===== config.mk =====
export PLATFORM = ihp-sg13g2
export DESIGN_NAME = des_round_ctrl
export DESIGN_NICKNAME = d
export VERILOG_FILES = /design/src/rtl/des_round_ctrl.sv
export SDC_FILE = /design/constraint.sdc
export NUM_CORES = 1
export LEC_CHECK = 0
export ABC_AREA = 1
export BUFFER_PORTS_ARGS = -buffer_cell sg13g2_buf_2
export CAP_MARGIN = 20
export CORE_UTILIZATION = 45
export DETAILED_ROUTE_END_ITERATION = 7
export GPL_ROUTABILITY_DRIVEN = 0
export PLACE_DENSITY = 0.79
export SLEW_MARGIN = 20
export SYNTH_ARGS = -nofsm -noshare
export SYNTH_HDL_FRONTEND = slang
export SYNTH_SLANG_ARGS = --single-unit
export TNS_END_PERCENT = 20

===== constraint.sdc =====
create_clock -name clk -period 1.6 [get_ports clk]
set_input_delay 0.24 -clock clk [delete_from_list [all_inputs] [get_ports clk]]
set_output_delay 0.24 -clock clk [all_outputs]
set_load 0.005 [all_outputs]

===== src/rtl/des_round_ctrl.sv =====
// Iterative DES round sequencer: owns L/R, C/D, round counter and handshakes; 16 rounds per block.
// Optional macro DES_F_PIPE_EN: datapath has one register stage, each round takes ISSUE + CAPTURE cycles.
module des_round_ctrl #(
    parameter int NUM_ROUNDS = 16
) (
    input  logic        clk,
    input  logic        rst,
    input  logic        in_valid,
    output logic        in_ready,
    input  logic        decrypt,
    input  logic [63:0] block_in,
    input  logic [55:0] key_cd,
    output logic [31:0] right_out,
    output logic [55:0] cd_out,
    output logic [3:0]  round_idx,
    input  logic [31:0] f_result,
    output logic        busy,
    output logic        out_valid,
    input  logic        out_ready,
    output logic [63:0] block_out
);

    generate
        if (NUM_ROUNDS != 16) begin : g_bad_rounds
            $error("des_round_ctrl: NUM_ROUNDS must be 16");
        end
    endgenerate

    typedef enum logic [1:0] {S_IDLE, S_ROUND, S_DONE} state_t;

    state_t      state_q, state_d;
    logic [31:0] l_q, l_d;
    logic [31:0] r_q, r_d;
    logic [55:0] cd_q, cd_d;
    logic [3:0]  round_q, round_d;
    logic        dec_q, dec_d;
    logic [63:0] out_q, out_d;
    logic        advance;
    logic        single_step;

    function automatic logic [27:0] rotl(input logic [27:0] x, input logic two);
        return two ? {x[25:0], x[27:26]} : {x[26:0], x[27]};
    endfunction

    function automatic logic [27:0] rotr(input logic [27:0] x, input logic two);
        return two ? {x[1:0], x[27:2]} : {x[0], x[27:1]};
    endfunction

    function automatic logic [55:0] cd_rot(input logic [55:0] cd, input logic dec, input logic two);
        return dec ? {rotr(cd[55:28], two), rotr(cd[27:0], two)}
                   : {rotl(cd[55:28], two), rotl(cd[27:0], two)};
    endfunction

`ifdef DES_F_PIPE_EN
    // Phase 0 issues operands to the registered datapath, phase 1 consumes f_result.
    logic phase_q, phase_d;
    assign advance = phase_q;
`else
    assign advance = 1'b1;
`endif

    // Transition into round i+1 shifts by one for rounds 2, 9, 16 (encrypt) and 16, 9, 2 (decrypt).
    assign single_step = (round_q == 4'd0) || (round_q == 4'd7) || (round_q == 4'd14);

    always_comb begin
        state_d = state_q;
        l_d     = l_q;
        r_d     = r_q;
        cd_d    = cd_q;
        round_d = round_q;
        dec_d   = dec_q;
        out_d   = out_q;
`ifdef DES_F_PIPE_EN
        phase_d = phase_q;
`endif
        case (state_q)
            S_IDLE: begin
                if (in_valid) begin
                    l_d     = block_in[63:32];
                    r_d     = block_in[31:0];
                    dec_d   = decrypt;
                    cd_d    = decrypt ? key_cd : cd_rot(key_cd, 1'b0, 1'b0);
                    round_d = 4'd0;
                    state_d = S_ROUND;
`ifdef DES_F_PIPE_EN
                    phase_d = 1'b0;
`endif
                end
            end
            S_ROUND: begin
`ifdef DES_F_PIPE_EN
                phase_d = ~phase_q;
`endif
                if (advance) begin
                    l_d = r_q;
                    r_d = l_q ^ f_result;
                    if (round_q == 4'(NUM_ROUNDS - 1)) begin
                        out_d   = {l_q ^ f_result, r_q};
                        state_d = S_DONE;
                    end else begin
                        round_d = round_q + 4'd1;
                        cd_d    = cd_rot(cd_q, dec_q, ~single_step);
                    end
                end
            end
            S_DONE: begin
                if (out_ready) begin
                    state_d = S_IDLE;
                end
            end
            default: state_d = S_IDLE;
        endcase
    end

    always_ff @(posedge clk) begin
        if (rst) begin
            state_q <= S_IDLE;
            l_q     <= '0;
            r_q     <= '0;
            cd_q    <= '0;
            round_q <= '0;
            dec_q   <= 1'b0;
            out_q   <= '0;
`ifdef DES_F_PIPE_EN
            phase_q <= 1'b0;
`endif
        end else begin
            state_q <= state_d;
            l_q     <= l_d;
            r_q     <= r_d;
            cd_q    <= cd_d;
            round_q <= round_d;
            dec_q   <= dec_d;
            out_q   <= out_d;
`ifdef DES_F_PIPE_EN
            phase_q <= phase_d;
`endif
        end
    end

    assign in_ready  = (state_q == S_IDLE);
    assign busy      = (state_q == S_ROUND);
    assign out_valid = (state_q == S_DONE);
    assign right_out = r_q;
    assign cd_out    = cd_q;
    assign round_idx = round_q;
    assign block_out = out_q;

endmodule


==> results of run 1 <==
## per-layer routing
| layer | up-vias | global-route usage [%] | share of wire [%] |
|---|---|---|---|
| Metal5 | - | 0 | 0.060 |
| Metal4 | 4 | 0.0835 | 4.1 |
| Metal3 | 454 | 16.4 | 41 |
| Metal2 | 5571 | 29.8 | 55 |
| Metal1 | 6220 | - | - |
## state kept, by name (all words and copies together), names as in the netlist
signal     count
block_out     64
cd_out        56
l_q           32
right_out     32
round_idx      4
state_q        2
dec_q          1
## final cells by class
type | count | share of cell area [%]
sequential | 191 | 34.9
clock inverter | 1 | 0.0203
timing repair buffer | 541 | 17.5
clock buffer | 49 | 5.61
multi-input combinational | 1050 | 35.4
inverter | 65 | 1.38
tie | 191 | 5.17
## power groups by stage
stage / sequential, uW / clock (uW) / combinational, uW
floorplan: 7070 / 0 / 1130
global placement: 7130 / 0 / 1660
CTS: 7090 / 4550 / 1720
detailed placement: 7140 / 0 / 1710
finish: 7090 / 4500 / 1750
global route: 7120 / 4750 / 1940
## cell families (layout without fill, tap and decap cells)
| kind of cell | after synthesis | after routing |
|---|---|---|
| other | 1 | 191 |
| AND/OR/NAND/NOR | 567 | 567 |
| flip-flops | 191 | 191 |
| buffers and inverters | 202 | 656 |
| XOR/XNOR | 32 | 32 |
| AO/OA/AOI/OAI | 451 | 451 |
## worst paths after layout
check | endpoint | slack [ns] | cells past startpoint
setup / recovery | cd_out[32] | 0.14 | 12
hold / removal | right_out[7] | 0.08 | 3
setup reg to reg | cd_out[32] | 0.14 | 12
hold reg to reg | block_out[55] | 0.28 | 2
## worst max-delay path, stage by stage (launching register included)
cell and delay (ns):
dfrbpq_1 0.24, nand3_1 0.13, buf_1 0.12, nor2_2 0.07, nor2b_2 0.04, inv_2 0.04, nand2_2 0.09, buf_2 0.11
buf_2 0.12, buf_1 0.11, buf_2 0.13, o21ai_1 0.11, a21oi_1 0.05
## cells in the mapped netlist
library cell / n
nand2b_1: 2
buf_4: 11
inv_8: 1
xor2_1: 12
a21o_1: 1
o21ai_1: 170
xnor2_1: 20
buf_1: 78
a21oi_1: 248
nor2_1: 127
nand2_2: 43
tiehi: 1
nand2_1: 133
dfrbpq_1: 191
buf_16: 6
nor3_2: 1
nor2b_2: 1
inv_2: 2
inv_1: 62
buf_8: 14
nand3_1: 226
buf_2: 28
a221oi_1: 32
nand3b_1: 1
nor2b_1: 33
## through the flow
stage / cell area [um2] / setup slack, ns / TNS (ns) / power (uW)
3_5_place_dp: 25300 / -0.00716 / -0.0133 / 8850
6_report: 26800 / 0.138 / 0 / 13300
2_1_floorplan: 22200 / 0.457 / 0 / 8190
4_1_cts: 26800 / 0.0254 / 0 / 13400
5_1_grt: 26800 / 0.0190 / 0 / 13800
3_3_place_gp: 25200 / 0.157 / 0 / 8790
## timing repair
| action | CTS | global route |
|---|---|---|
| hold buffers | 0 | 0 |
| resized for setup | 0 | 7 |
| endpoints found under the setup margin | 10 | 31 |
| setup buffers | 3 | 1 |
| pin swaps | 0 | 1 |
==> results.md, run 1 <==
Critical path:
- The critical path starts at round_idx[1].
- The capturing element type of the critical path is a register.
- The class of the most critical setup path is register to register.
- The largest fanout on the critical path is 8.
- The startpoint kind of the worst setup timing path is a register.
- The data arrival time of the critical path is ~1.7 ns.
- The required arrival time at the worst endpoint is roughly 1.9 ns.
- The reg-to-reg startpoint is round_idx[1].

CTS:
- The later pin in the worst-skew pair is clocked with a latency of between 0.3 and 0.4 ns.
- The H-tree was split into 5 levels.
- The clock net sink count is ~190.
- Clock-pin slew was measured on the worst setup and hold paths at approximately 0.030 ns.
- In this run the clock root is driven by a buf_8.
- The clock tree from TritonCTS is built.
- The number of buffers on the longest clock path is 3.
- The number of CTS-inserted buffers is roughly 50.

Timing:
- The number of max-fanout violations in the final report is 1.
- Setup repair after global routing left no endpoint under its margin.
- Static timing analysis puts the maximum clock frequency at between 600 and 700 MHz.
- The final period demand of the worst path is roughly 1.5 ns.
- On the final layout, the worst clock skew is about 0.0065 ns.
- On the final layout, the worst hold slack is 0.0758 ns.
- The slew at the pin with the worst max-slew slack is between 0.2 and 0.3 ns.
- The count of pins over their slew limit came to 0.
- The total setup violations reported at the end of the flow is 0.
- The number of hold violations in the final report came to 0.
- The final cycle utilization of the critical path is around 90%.
- The worst pin sits at a relative slew slack of between 80% and 90%.

Synthesis:
- The largest total area in the synthesized netlist belongs to dfrbpq_1.
- The cell area after synthesis is between 20000 and 25000 um2.
- The largest family of logic cells by synthesized area is simple AND/OR/NAND/NOR gates.
- For this run, the number of Yosys warnings is 1.
- Multiplexer cells account for 0% of the synthesized area.
- The cell count after synthesis is 1444.
- Of the total synthesized cell area, the portion taken by XOR and XNOR cells is 2.23%.
- A synthesized cell averages roughly 14 um2.
- The simple-gate share of the synthesized area is between 20% and 30%.
- Yosys attributes the largest share of cell area to dfrbpq_1 (45%), a21oi_1 (11%), nand3_1 (9.9%).
- Of the synthesized area, sequential elements account for between 40 and 50%.
- The synthesized flop and latch total is 191.
- The compound-gate portion of the synthesized area is approximately 21%.
- The count of different cell masters after synthesis is 25.
- After synthesis, the largest area contributor takes up approximately 45% of total cell area.

Layout:
- The sequential cells in the finished layout cover a total of ~9400 um2.
- From synthesis to final layout, the design area changed by 28.8%.
- After filler insertion, the fill cell instance count of the layout stands at approximately 2600.
- The number of antenna diodes in the final layout is 0.
- In the final layout, the multi-input gates occupy ~9500 um2.
- The net count reported at finish is 2246.
- Cells with a size suffix above 1 make up between 20% and 30% of the layout.
- In the layout the commonest cells are buf_2 (332), a21oi_1 (248), nand3_1 (226), buf_1 (197), tiehi (191).
- Leaving out fill and tap cells, the most frequent cell in the layout is buf_2.
- Measured on the finished design, the core utilization comes to between 50% and 60%.
- The count of placed standard cells in the final layout, fillers left out is 2088.

Detailed routing:
- The detailed-routed wire length on Metal4 is 2230 um.
- The total Metal3 wirelength after detailed routing is between 20000 and 25000 um.
- The mean routed wirelength per cell is 26.2 um.
- The routed layout has approximately 12000 vias.
- For this run, design rule violations remaining after detail routing come to 0.
- The detailed-routing wirelength on Metal2 is around 30000 um.
- The total wire length after detailed routing is around 55000 um.
- Using the TritonRoute via totals, the vias-per-cell ratio works out to 5.87.
- The initial DRC count is approximately 830.
- The first detailed-routing pass ran for 5 iterations.
- The detail route stage leaves a number of antenna-violating nets equal to 0.

Die:
- The die height is approximately 250 um.
- The flow inserted 0 tap cells.
- Pin placement for this block handled about 320 I/O pins.
- The width of the die is roughly 250 um.
- The die area is 62500 um2.
- In this run the core area contains between 50 and 60 standard-cell rows.
- For this configuration, the core starts out at a cell density of between 40% and 50%.
- The core footprint is between 40000 and 50000 um2.

Power:
- In this run, flip-flops and latches consume approximately 53% of the power.
- The internal power is 10500 uW.
- The analysis attributes to net switching a power of ~2800 uW.
- The clock network burns between 30 and 40% of the power.
- The power per unit of standard cell area is ~500 nW/um2.
- The combinational share of power is a little over an eighth.
- In this run the static leakage power is 1.30 uW.
- Net switching is 21.0% of the power.
- Across the VDD grid, the largest voltage drop is between 0.01 and 0.015 V.

GRT:
- Across every metal layer, demand over resource in global routing totals between 10 and 15%.
- The number of global-route vias before repair is between 10000 and 15000.
- The first global-routing pass estimated about 83000 um of wire.
- The total congestion overflow after global routing is 0.
- The number of antenna violations at the first check in global routing was 0.
- The maximum number of pins on one net before global-route repair is 17.

Place:
- The HPWL after detailed placement is 44900 um.
- Port buffering added 315 buffers.
- Counting tap cells, the placed design contains a total of roughly 2000 instances.

Run status:
- The final reports fail on max-fanout violations.
- The flow ran to the end, but the final reports show violations.

Run:
- The total of max-cap violations is 0.

Worst hold path:
- The worst hold path belongs to the class input pin to register.
- The startpoint identified for the worst hold timing path is block_in[7].
(Power assumes the default switching activity.)
==> run 2: changes to the inputs <==
- ABC_AREA: 1 -> default
- PLACE_DENSITY: 0.79 -> 0.77
==> run 2 against run 1 <==
  * The run still ends with max-fanout violations unresolved
  * Die area is 20% higher
  * First-iteration DRC count is 79% higher
  * Via count grew 31%
  * Power rose by 9.2%
  * Highest routed layer unchanged
  * Setup slack got worse by 0.069 ns
==> results.md, run 2 <==
Die:
- The number of tap instances is 0 (unchanged).
- The placement row count was 62 (+11%).
- The core footprint is 56000 um2 (+23%).
- The die area is 75300 um2 (+20%).
- The die height came to 274 um (+9.7%).
- The top-level port count is 316 (unchanged).
- The initial core utilization was 46.0% (+0.21 points).
- The width of the die is 274 um (+9.7%).

Timing:
- The final period demand of the worst path is 1.53 ns (+0.0686 ns).
- The number of hold violations in the final report came to 0 (unchanged).
- The tightest slew margin relative to the limit was 84.6% (-4.8 points).
- The setup skew after layout was 0.0171 ns (+0.0107 ns).
- The maximum clock rate came to 653 MHz (-4.5%).
- The number of max-fanout violations in the final report came to 1 (unchanged).
- The final cycle utilization of the critical path was 95.6% (+4.3 points).
- The slew at the pin with the worst max-slew slack was 0.385 ns (+0.120 ns).
- The count of pins over their slew limit came to 0 (unchanged).
- The total setup violations reported at the end of the flow was 0 (unchanged).
- Setup repair after global routing could not meet its margin everywhere.
- The worst setup margin is 0.0697 ns (-0.0686 ns).

Synthesis:
- o21ai_1 is the most common cell in the netlist.
- The count of different cell masters after synthesis was 40 (+60%).
- By count the netlist is led by o21ai_1 (299), a21oi_1 (281), dfrbpq_1 (191).
- The number of warnings issued by yosys came to 1 (unchanged).
- The synthesized design spends more area on one cell type than any other, namely dfrbpq_1.
- The cell count after synthesis came to 1863 (+29%).
- The share of synthesized area occupied by flip-flops and latches was 36.3% (-8.7 points).
- The synthesized flop and latch total is 191 (unchanged).
- The dominant synthesized flop cell is dfrbpq_1.
- The mean instance size in the synthesized netlist is 13.8 um2 (-4.0%).
- By area the synthesized netlist is led by dfrbpq_1 (36%), o21ai_1 (11%), a21oi_1 (9.9%).
- The share of Yosys cell area claimed by the top area cell type is 36.3% (-8.7 points).
- The cell area after synthesis is 25800 um2 (+24%).

Place:
- The total cell area at the placement stage is 30000 um2 (+19%).
- The number of placed cells counting well taps was 2436 (+20%).
- The pre-CTS worst setup slack is 0.0668 ns (+0.0740 ns).
- The detailed placement HPWL is 58300 um (+30%).
- The port buffer count was 315 (unchanged).

Critical path:
- The class of the most critical setup path is register to register.
- The data arrival time of the critical path is 1.78 ns (+0.07 ns).
- The reg-to-reg startpoint is round_idx[2].
- The required arrival time at the worst endpoint was 1.85 ns (about the same).
- On the critical path, the stage with the largest delay is an instance of dfrbpq_1.
- The capturing element type of the critical path is a register.
- Walking the worst path, the cells encountered are buf_2, buf_2, buf_1, buf_2, nand3b_1, o21ai_1, a22oi_1, o21ai_1, a21oi_1.
- The depth of the worst register-to-register path is 9 (-3).
- The worst setup path is launched from a register.
- The dominant cell type by count on the critical path is buf_2.
- The largest fanout on the critical path came to 8 (unchanged).
- The stage delay of the slowest cell on the critical path is 0.26 ns (+0.02 ns).
- The end of the worst register-to-register path is cd_out[16].
- The register-to-register setup slack came to 0.07 ns (-0.07 ns).

Layout:
- The proportion of layout cells with a drive suffix above 1 was 18.6% (-2.7 points).
- The core occupancy in the finished layout is 56.3% (-2.8 points).
- The number of antenna diodes is 0 (unchanged).
- The most frequent standard cell in the layout excluding fill and tap cells is buf_2.
- The layout overhead on the synthesized area is 22.2%.
- The final standard cell area without fillers came to 31500 um2 (+18%).
- The total of fill cells in the finished design is 3239 (+26%).
- The count of placed standard cells in the final layout, fillers left out was 2486 (+19%).
- The net count reported at finish was 2644 (+18%).
- The flip-flop count of the largest register, all copies and words added is 64 (unchanged).
- The library cells used most frequently in the layout, excluding fill and tap cells, are buf_2 (367), o21ai_1 (299), a21oi_1 (281), buf_1 (250), tiehi (191).

Power:
- The internal power is 11100 uW (+5.4%).
- The combinational share of power is 19.1% (+6.0 points).
- The switching fraction of total power is 23.8% (+2.8 points).
- The power per unit of standard cell area is 462 nW/um2 (-7.1%).
- The sequential share of power is 49.5% (-3.7 points).
- The part of the total power dissipated in the clock network came to 31.4% (-2.3 points).
- The total power is 14600 uW (+9.2%).
- The leakage power is 1.69 uW (+29%).
- The largest voltage drop on the vdd net is 0.00704 V (-40%).
- The net switching power figure is 3470 uW (+23%).

CTS:
- The root buffer cell is buf_8.
- The number of hold buffers added after CTS is 0 (unchanged).
- The number of buffers on the longest clock path is 3 (unchanged).
- The clock slew seen by the registers of the worst setup and hold paths is 0.03 ns (about the same).
- The post-CTS setup-driven buffer insertion count is 0 (-3).
- The number of CTS-inserted buffers is 49 (unchanged).
- The clock tree from TritonCTS is built.
- The clock net sink count is 191 (unchanged).
- The number of levels in the clock H-tree came to 5 (unchanged).
- The insertion delay of the later-clocked pin in the worst-skew pair came to 0.38 ns (about the same).

Worst hold path:
- The min-delay analysis places its worst path in the category input pin to register.
- The beginning of the worst hold path is out_ready.
- The worst hold path cell count is 4 (+1).
- For hold timing, the worst endpoint is state_q[1].

Detailed routing:
- The initial DRC count came to 1487 (+79%).
- The total wire length after detailed routing is 72100 um (+32%).
- The final antenna-violating net count is 0 (unchanged).
- The number of vias in the routed layout is 16000 (+31%).
- The detail-routed via count per cell is 6.44 (+9.8%).
- The final routed DRC violation total was 0 (unchanged).
- The detailed-routing iteration count for the pre-antenna-repair pass is 5 (unchanged).
- The mean routed wirelength per cell was 29.0 um (+11%).

GRT:
- The number of global-route vias before repair is 15600 (+29%).
- The maximum number of pins on one net before global-route repair is 17 (unchanged).
- The global-route wire length before repair was 110000 um (+32%).
- The total congestion overflow after global routing is 0 (unchanged).
- The overall track demand over capacity in global routing is 12.1% (+0.81 points).
- The number of antenna violations at the first check in global routing came to 0 (unchanged).

Run status:
- The final reports fail on max-fanout violations.
- The run finished, with violations left.

Run:
- The total of max-cap violations is 0 (unchanged).
run 2: critical path, delay by kind of cell, from the launching register on:
| kind | cells | cell delay [ns] |
|---|---|---|
| AO/OA/AOI/OAI | 4 | 0.41 |
| buffers and inverters | 4 | 0.62 |
| flip-flops | 1 | 0.26 |
| AND/OR/NAND/NOR | 1 | 0.12 |
run 2: cells by family after synthesis:
family	share of synthesized area, %
AO/OA/AOI/OAI	31.0
AND/OR/NAND/NOR	16.0
other	0.0281
XOR/XNOR	1.91
multiplexers	2.60
flip-flops	36.3
buffers and inverters	12.2
run 2: area by class of cell:
class,instances,area (um2),area share (%)
Clock buffer,49,1500,4.77
Clock inverter,1,5.44,0.0173
Inverter,75,415,1.32
Multi-Input combinational cell,1342,13300,42.1
Sequential cell,191,9360,29.7
Tie cell,191,1390,4.40
Timing Repair Buffer,637,5570,17.7
run 2: stage by stage:
step	TNS (ns)	hold WS [ns]
final	0	0.0910
after global routing	-0.0543	0.0643
after CTS	0	0.0601
after detailed placement	0	0.289
after global placement	0	0.285
after floorplan	0	0.283
run 2: per-layer routing:
metal	wire (um)	part of all wire, %	GRT usage [%]
Metal2	35000	49	29.2
Metal3	32700	45	19.5
Metal4	4350	6.0	0.560
Metal5	73	0.10	0
run 2: timing repair:
action	CTS	global route
endpoints found under the setup margin	1	16
resized for setup	1	8
gates cloned	0	0
pin swaps	0	0
endpoints found under the hold margin	0	0
run 2: worst max path at each step:
stage	from	end
after floorplan	round_idx[3]	cd_out[2]
after global placement	state_q[0]	cd_out[35]
after detailed placement	state_q[0]	cd_out[30]
after CTS	state_q[0]	busy
after global routing	state_q[0]	busy
final	round_idx[2]	cd_out[16]
run 2: power groups by stage:
stage | Clock (uW) | Combinational (uW) | Sequential [uW]
finish | 4570 | 2790 | 7210
global route | 4840 | 3050 | 7240
CTS | 4630 | 2740 | 7200
detailed placement | 0 | 2720 | 7260
global placement | 0 | 2670 | 7250
floorplan | 0 | 1960 | 7090
==> run 3: changes to the inputs <==
- clock period: 1.6 -> 1.8 ns (I/O delays scaled with it)
==> run 3 against run 2 <==
  * The run still ends with max-fanout violations unresolved
  * Sequential cell count unchanged
  * Hold slack better by 0.038 ns
  * Power down 11%
  * Clock skew down 0.012 ns
  * Combinational power down 12%
  * Sequential share of layout area up 0.061 points
  * Setup slack better by 0.076 ns
  * Non-clock buffer count down 4
  * Critical endpoint is now cd_out[38]
==> results.md, run 3 (synthesis gave the netlist of run 2 again) <==
Run status:
- The run finished, with violations left.
- The final reports fail on max-fanout violations.

Power:
- The total power is 12900 uW (-11%).
- The leakage power is 1.69 uW (+0.28%).
- The switching fraction of total power was 23.8% (+0.024 points).
- The largest voltage drop on the vdd net is 0.0147 V (+110%).
- The combinational share of power is 19.0% (about the same).
- The part of the total power dissipated in the clock network is 31.5% (about the same).
- The power per unit of standard cell area came to 412 nW/um2 (-11%).
- The sequential share of power is 49.6% (about the same).
- The net switching power figure is 3080 uW (-11%).
- The internal power is 9860 uW (-11%).

Run:
- The total of max-cap violations is 0 (unchanged).

Detailed routing:
- The initial DRC count is 1157 (-22%).
- The detailed-routing iteration count for the pre-antenna-repair pass is 7 (+2).
- The total Metal3 wirelength after detailed routing is 32500 um (-0.53%).
- The mean routed wirelength per cell is 28.9 um (-0.34%).
- The top layer used by detailed routing is Metal5.
- The final routed DRC violation total is 0 (unchanged).
- The total wire length after detailed routing is 71700 um (-0.50%).
- The detailed-routing wirelength on Metal2 is 34700 um (-0.95%).
- The final antenna-violating net count is 0 (unchanged).
- The detail-routed via count per cell came to 6.42 (-0.32%).
- The detailed-routed wire length on Metal4 is 4510 um (+3.5%).
- The number of vias in the routed layout is 15900 (-0.48%).

GRT:
- The number of antenna violations at the first check in global routing came to 0 (unchanged).
- The maximum number of pins on one net before global-route repair is 17 (unchanged).
- The global-route wire length before repair was 109000 um (-0.86%).
- The number of global-route vias before repair is 15600 (-0.12%).
- The overall track demand over capacity in global routing came to 12.0% (-0.043 points).
- The total congestion overflow after global routing is 0 (unchanged).

CTS:
- TritonCTS built the clock tree.
- The number of hold buffers added after CTS is 0 (unchanged).
- The number of levels in the clock H-tree is 5 (unchanged).
- The number of buffers on the longest clock path is 3 (unchanged).
- The clock slew seen by the registers of the worst setup and hold paths is 0.03 ns (about the same).
- The clock net sink count is 191 (unchanged).
- The insertion delay of the later-clocked pin in the worst-skew pair is 0.38 ns (about the same).
- In this run the clock root is driven by a buf_8.
- The post-CTS setup-driven buffer insertion count is 0 (unchanged).
- The count of cells resized by post-cts repair is 0 (-1).
- The number of CTS-inserted buffers came to 49 (unchanged).

Die:
- The placement row count was 62 (unchanged).
- The die area is 75300 um2 (unchanged).
- The initial core utilization is 46.0% (unchanged).
- The top-level port count was 316 (unchanged).
- The number of tap instances is 0 (unchanged).
- The width of the die is 274 um (unchanged).
- The core footprint is 56000 um2 (unchanged).
- The die height is 274 um (unchanged).

Timing:
- The tightest slew margin relative to the limit came to 85.0% (+0.36 points).
- The final cycle utilization of the critical path is 91.9% (-3.7 points).
- The number of hold violations in the final report came to 0 (unchanged).
- The final period demand of the worst path is 1.65 ns (+0.124 ns).
- The count of pins over their slew limit was 0 (unchanged).
- The total setup violations reported at the end of the flow came to 0 (unchanged).
- The final total negative setup slack is 0 ns (unchanged).
- The number of max-fanout violations in the final report is 1 (unchanged).
- The maximum clock rate is 604 MHz (-7.5%).
- The setup skew after layout was 0.00553 ns (-0.0116 ns).
- The slew at the pin with the worst max-slew slack is 0.376 ns (-0.00914 ns).
- The worst setup margin is 0.146 ns (+0.0758 ns).
- Setup repair after global routing left no endpoint under its margin.

Place:
- The pre-CTS worst setup slack was 0.214 ns (+0.147 ns).
- The port buffer count came to 315 (unchanged).
- The total cell area at the placement stage is 29900 um2 (-0.17%).
- The detailed placement HPWL is 58000 um (-0.53%).

Layout:
- The total of fill cells in the finished design is 3240 (+0.031%).
- The net count reported at finish was 2640 (-0.15%).
- The proportion of layout cells with a drive suffix above 1 is 18.1% (-0.45 points).
- The library cells used most frequently in the layout, excluding fill and tap cells, are buf_2 (359), o21ai_1 (299), a21oi_1 (281), buf_1 (256).
- The number of antenna diodes is 0 (unchanged).
- The flip-flop count of the largest register, all copies and words added was 64 (unchanged).
- The layout overhead on the synthesized area is 21.9%.
- The final standard cell area without fillers is 31400 um2 (-0.22%).
- Leaving out fill and tap cells, the most frequent cell in the layout is buf_2.

Critical path:
- The startpoint kind of the worst setup timing path is a register.
- The largest fanout on the critical path was 8 (unchanged).
- STA classifies the critical path endpoint as a register.
- The required arrival time at the worst endpoint is 2.06 ns (+0.21 ns).
- The data arrival time of the critical path is 1.91 ns (+0.13 ns).
- The critical path starts at round_idx[0].
- The worst register-to-register path begins at round_idx[0].
- The setup path with the least slack is of type register to register.

Worst hold path:
- In this run the worst hold path is classified as input pin to register.
- The startpoint identified for the worst hold timing path is out_ready.
## run 3: cell count changes in the layout (fill, tap and decap cells not counted), sizes merged
cell / delta
buf: -4
## run 3: path summary, 6_finish.rpt
path                        end  slack (ns)  depth (start not counted)
hold / removal       state_q[1]        0.13                          4
hold reg to reg   block_out[19]        0.30                          2
setup reg to reg     cd_out[38]        0.15                          9
setup / recovery     cd_out[38]        0.15                          9
## run 3: critical path: stages, from the launching register on
cell      delay (ns)
dfrbpq_1        0.25
buf_2           0.16
buf_2           0.13
buf_1           0.19
buf_1           0.20
nand3b_1        0.16
o21ai_1         0.10
a22oi_1         0.11
o21ai_1         0.13
a21oi_1         0.09
## run 3: power groups by stage
stage               combinational [uW]  clock [uW]  sequential [uW]
floorplan                         1740           0             6300
global placement                  2350           0             6450
detailed placement                2410           0             6460
CTS                               2420        4100             6410
global route                      2690        4290             6440
finish                            2460        4070             6410
## run 3: cell type report
class	instances	area (um2)	share of cell area, %
multi-input combinational	1342	13300	42.2
sequential	191	9360	29.8
timing repair buffer	633	5500	17.5
clock buffer	49	1500	4.78
tie	191	1390	4.41
inverter	75	415	1.32
clock inverter	1	5.44	0.0173
## run 3: routing by layer
metal   vias to the layer above  track usage, %
Metal1                     7787               -
Metal2                     7347            29.4
Metal3                      794            19.4
Metal4                       12           0.255
Metal5                        -               0
## run 3: stage by stage
stage,utilization (%),hold slack (ns),std cells
after floorplan,-,0.283,2053
after global placement,53.4,0.285,2432
after CTS,56.1,0.0927,2482
after detailed placement,53.4,0.291,2432
after global routing,56.1,0.109,2482
final,56.1,0.129,2482
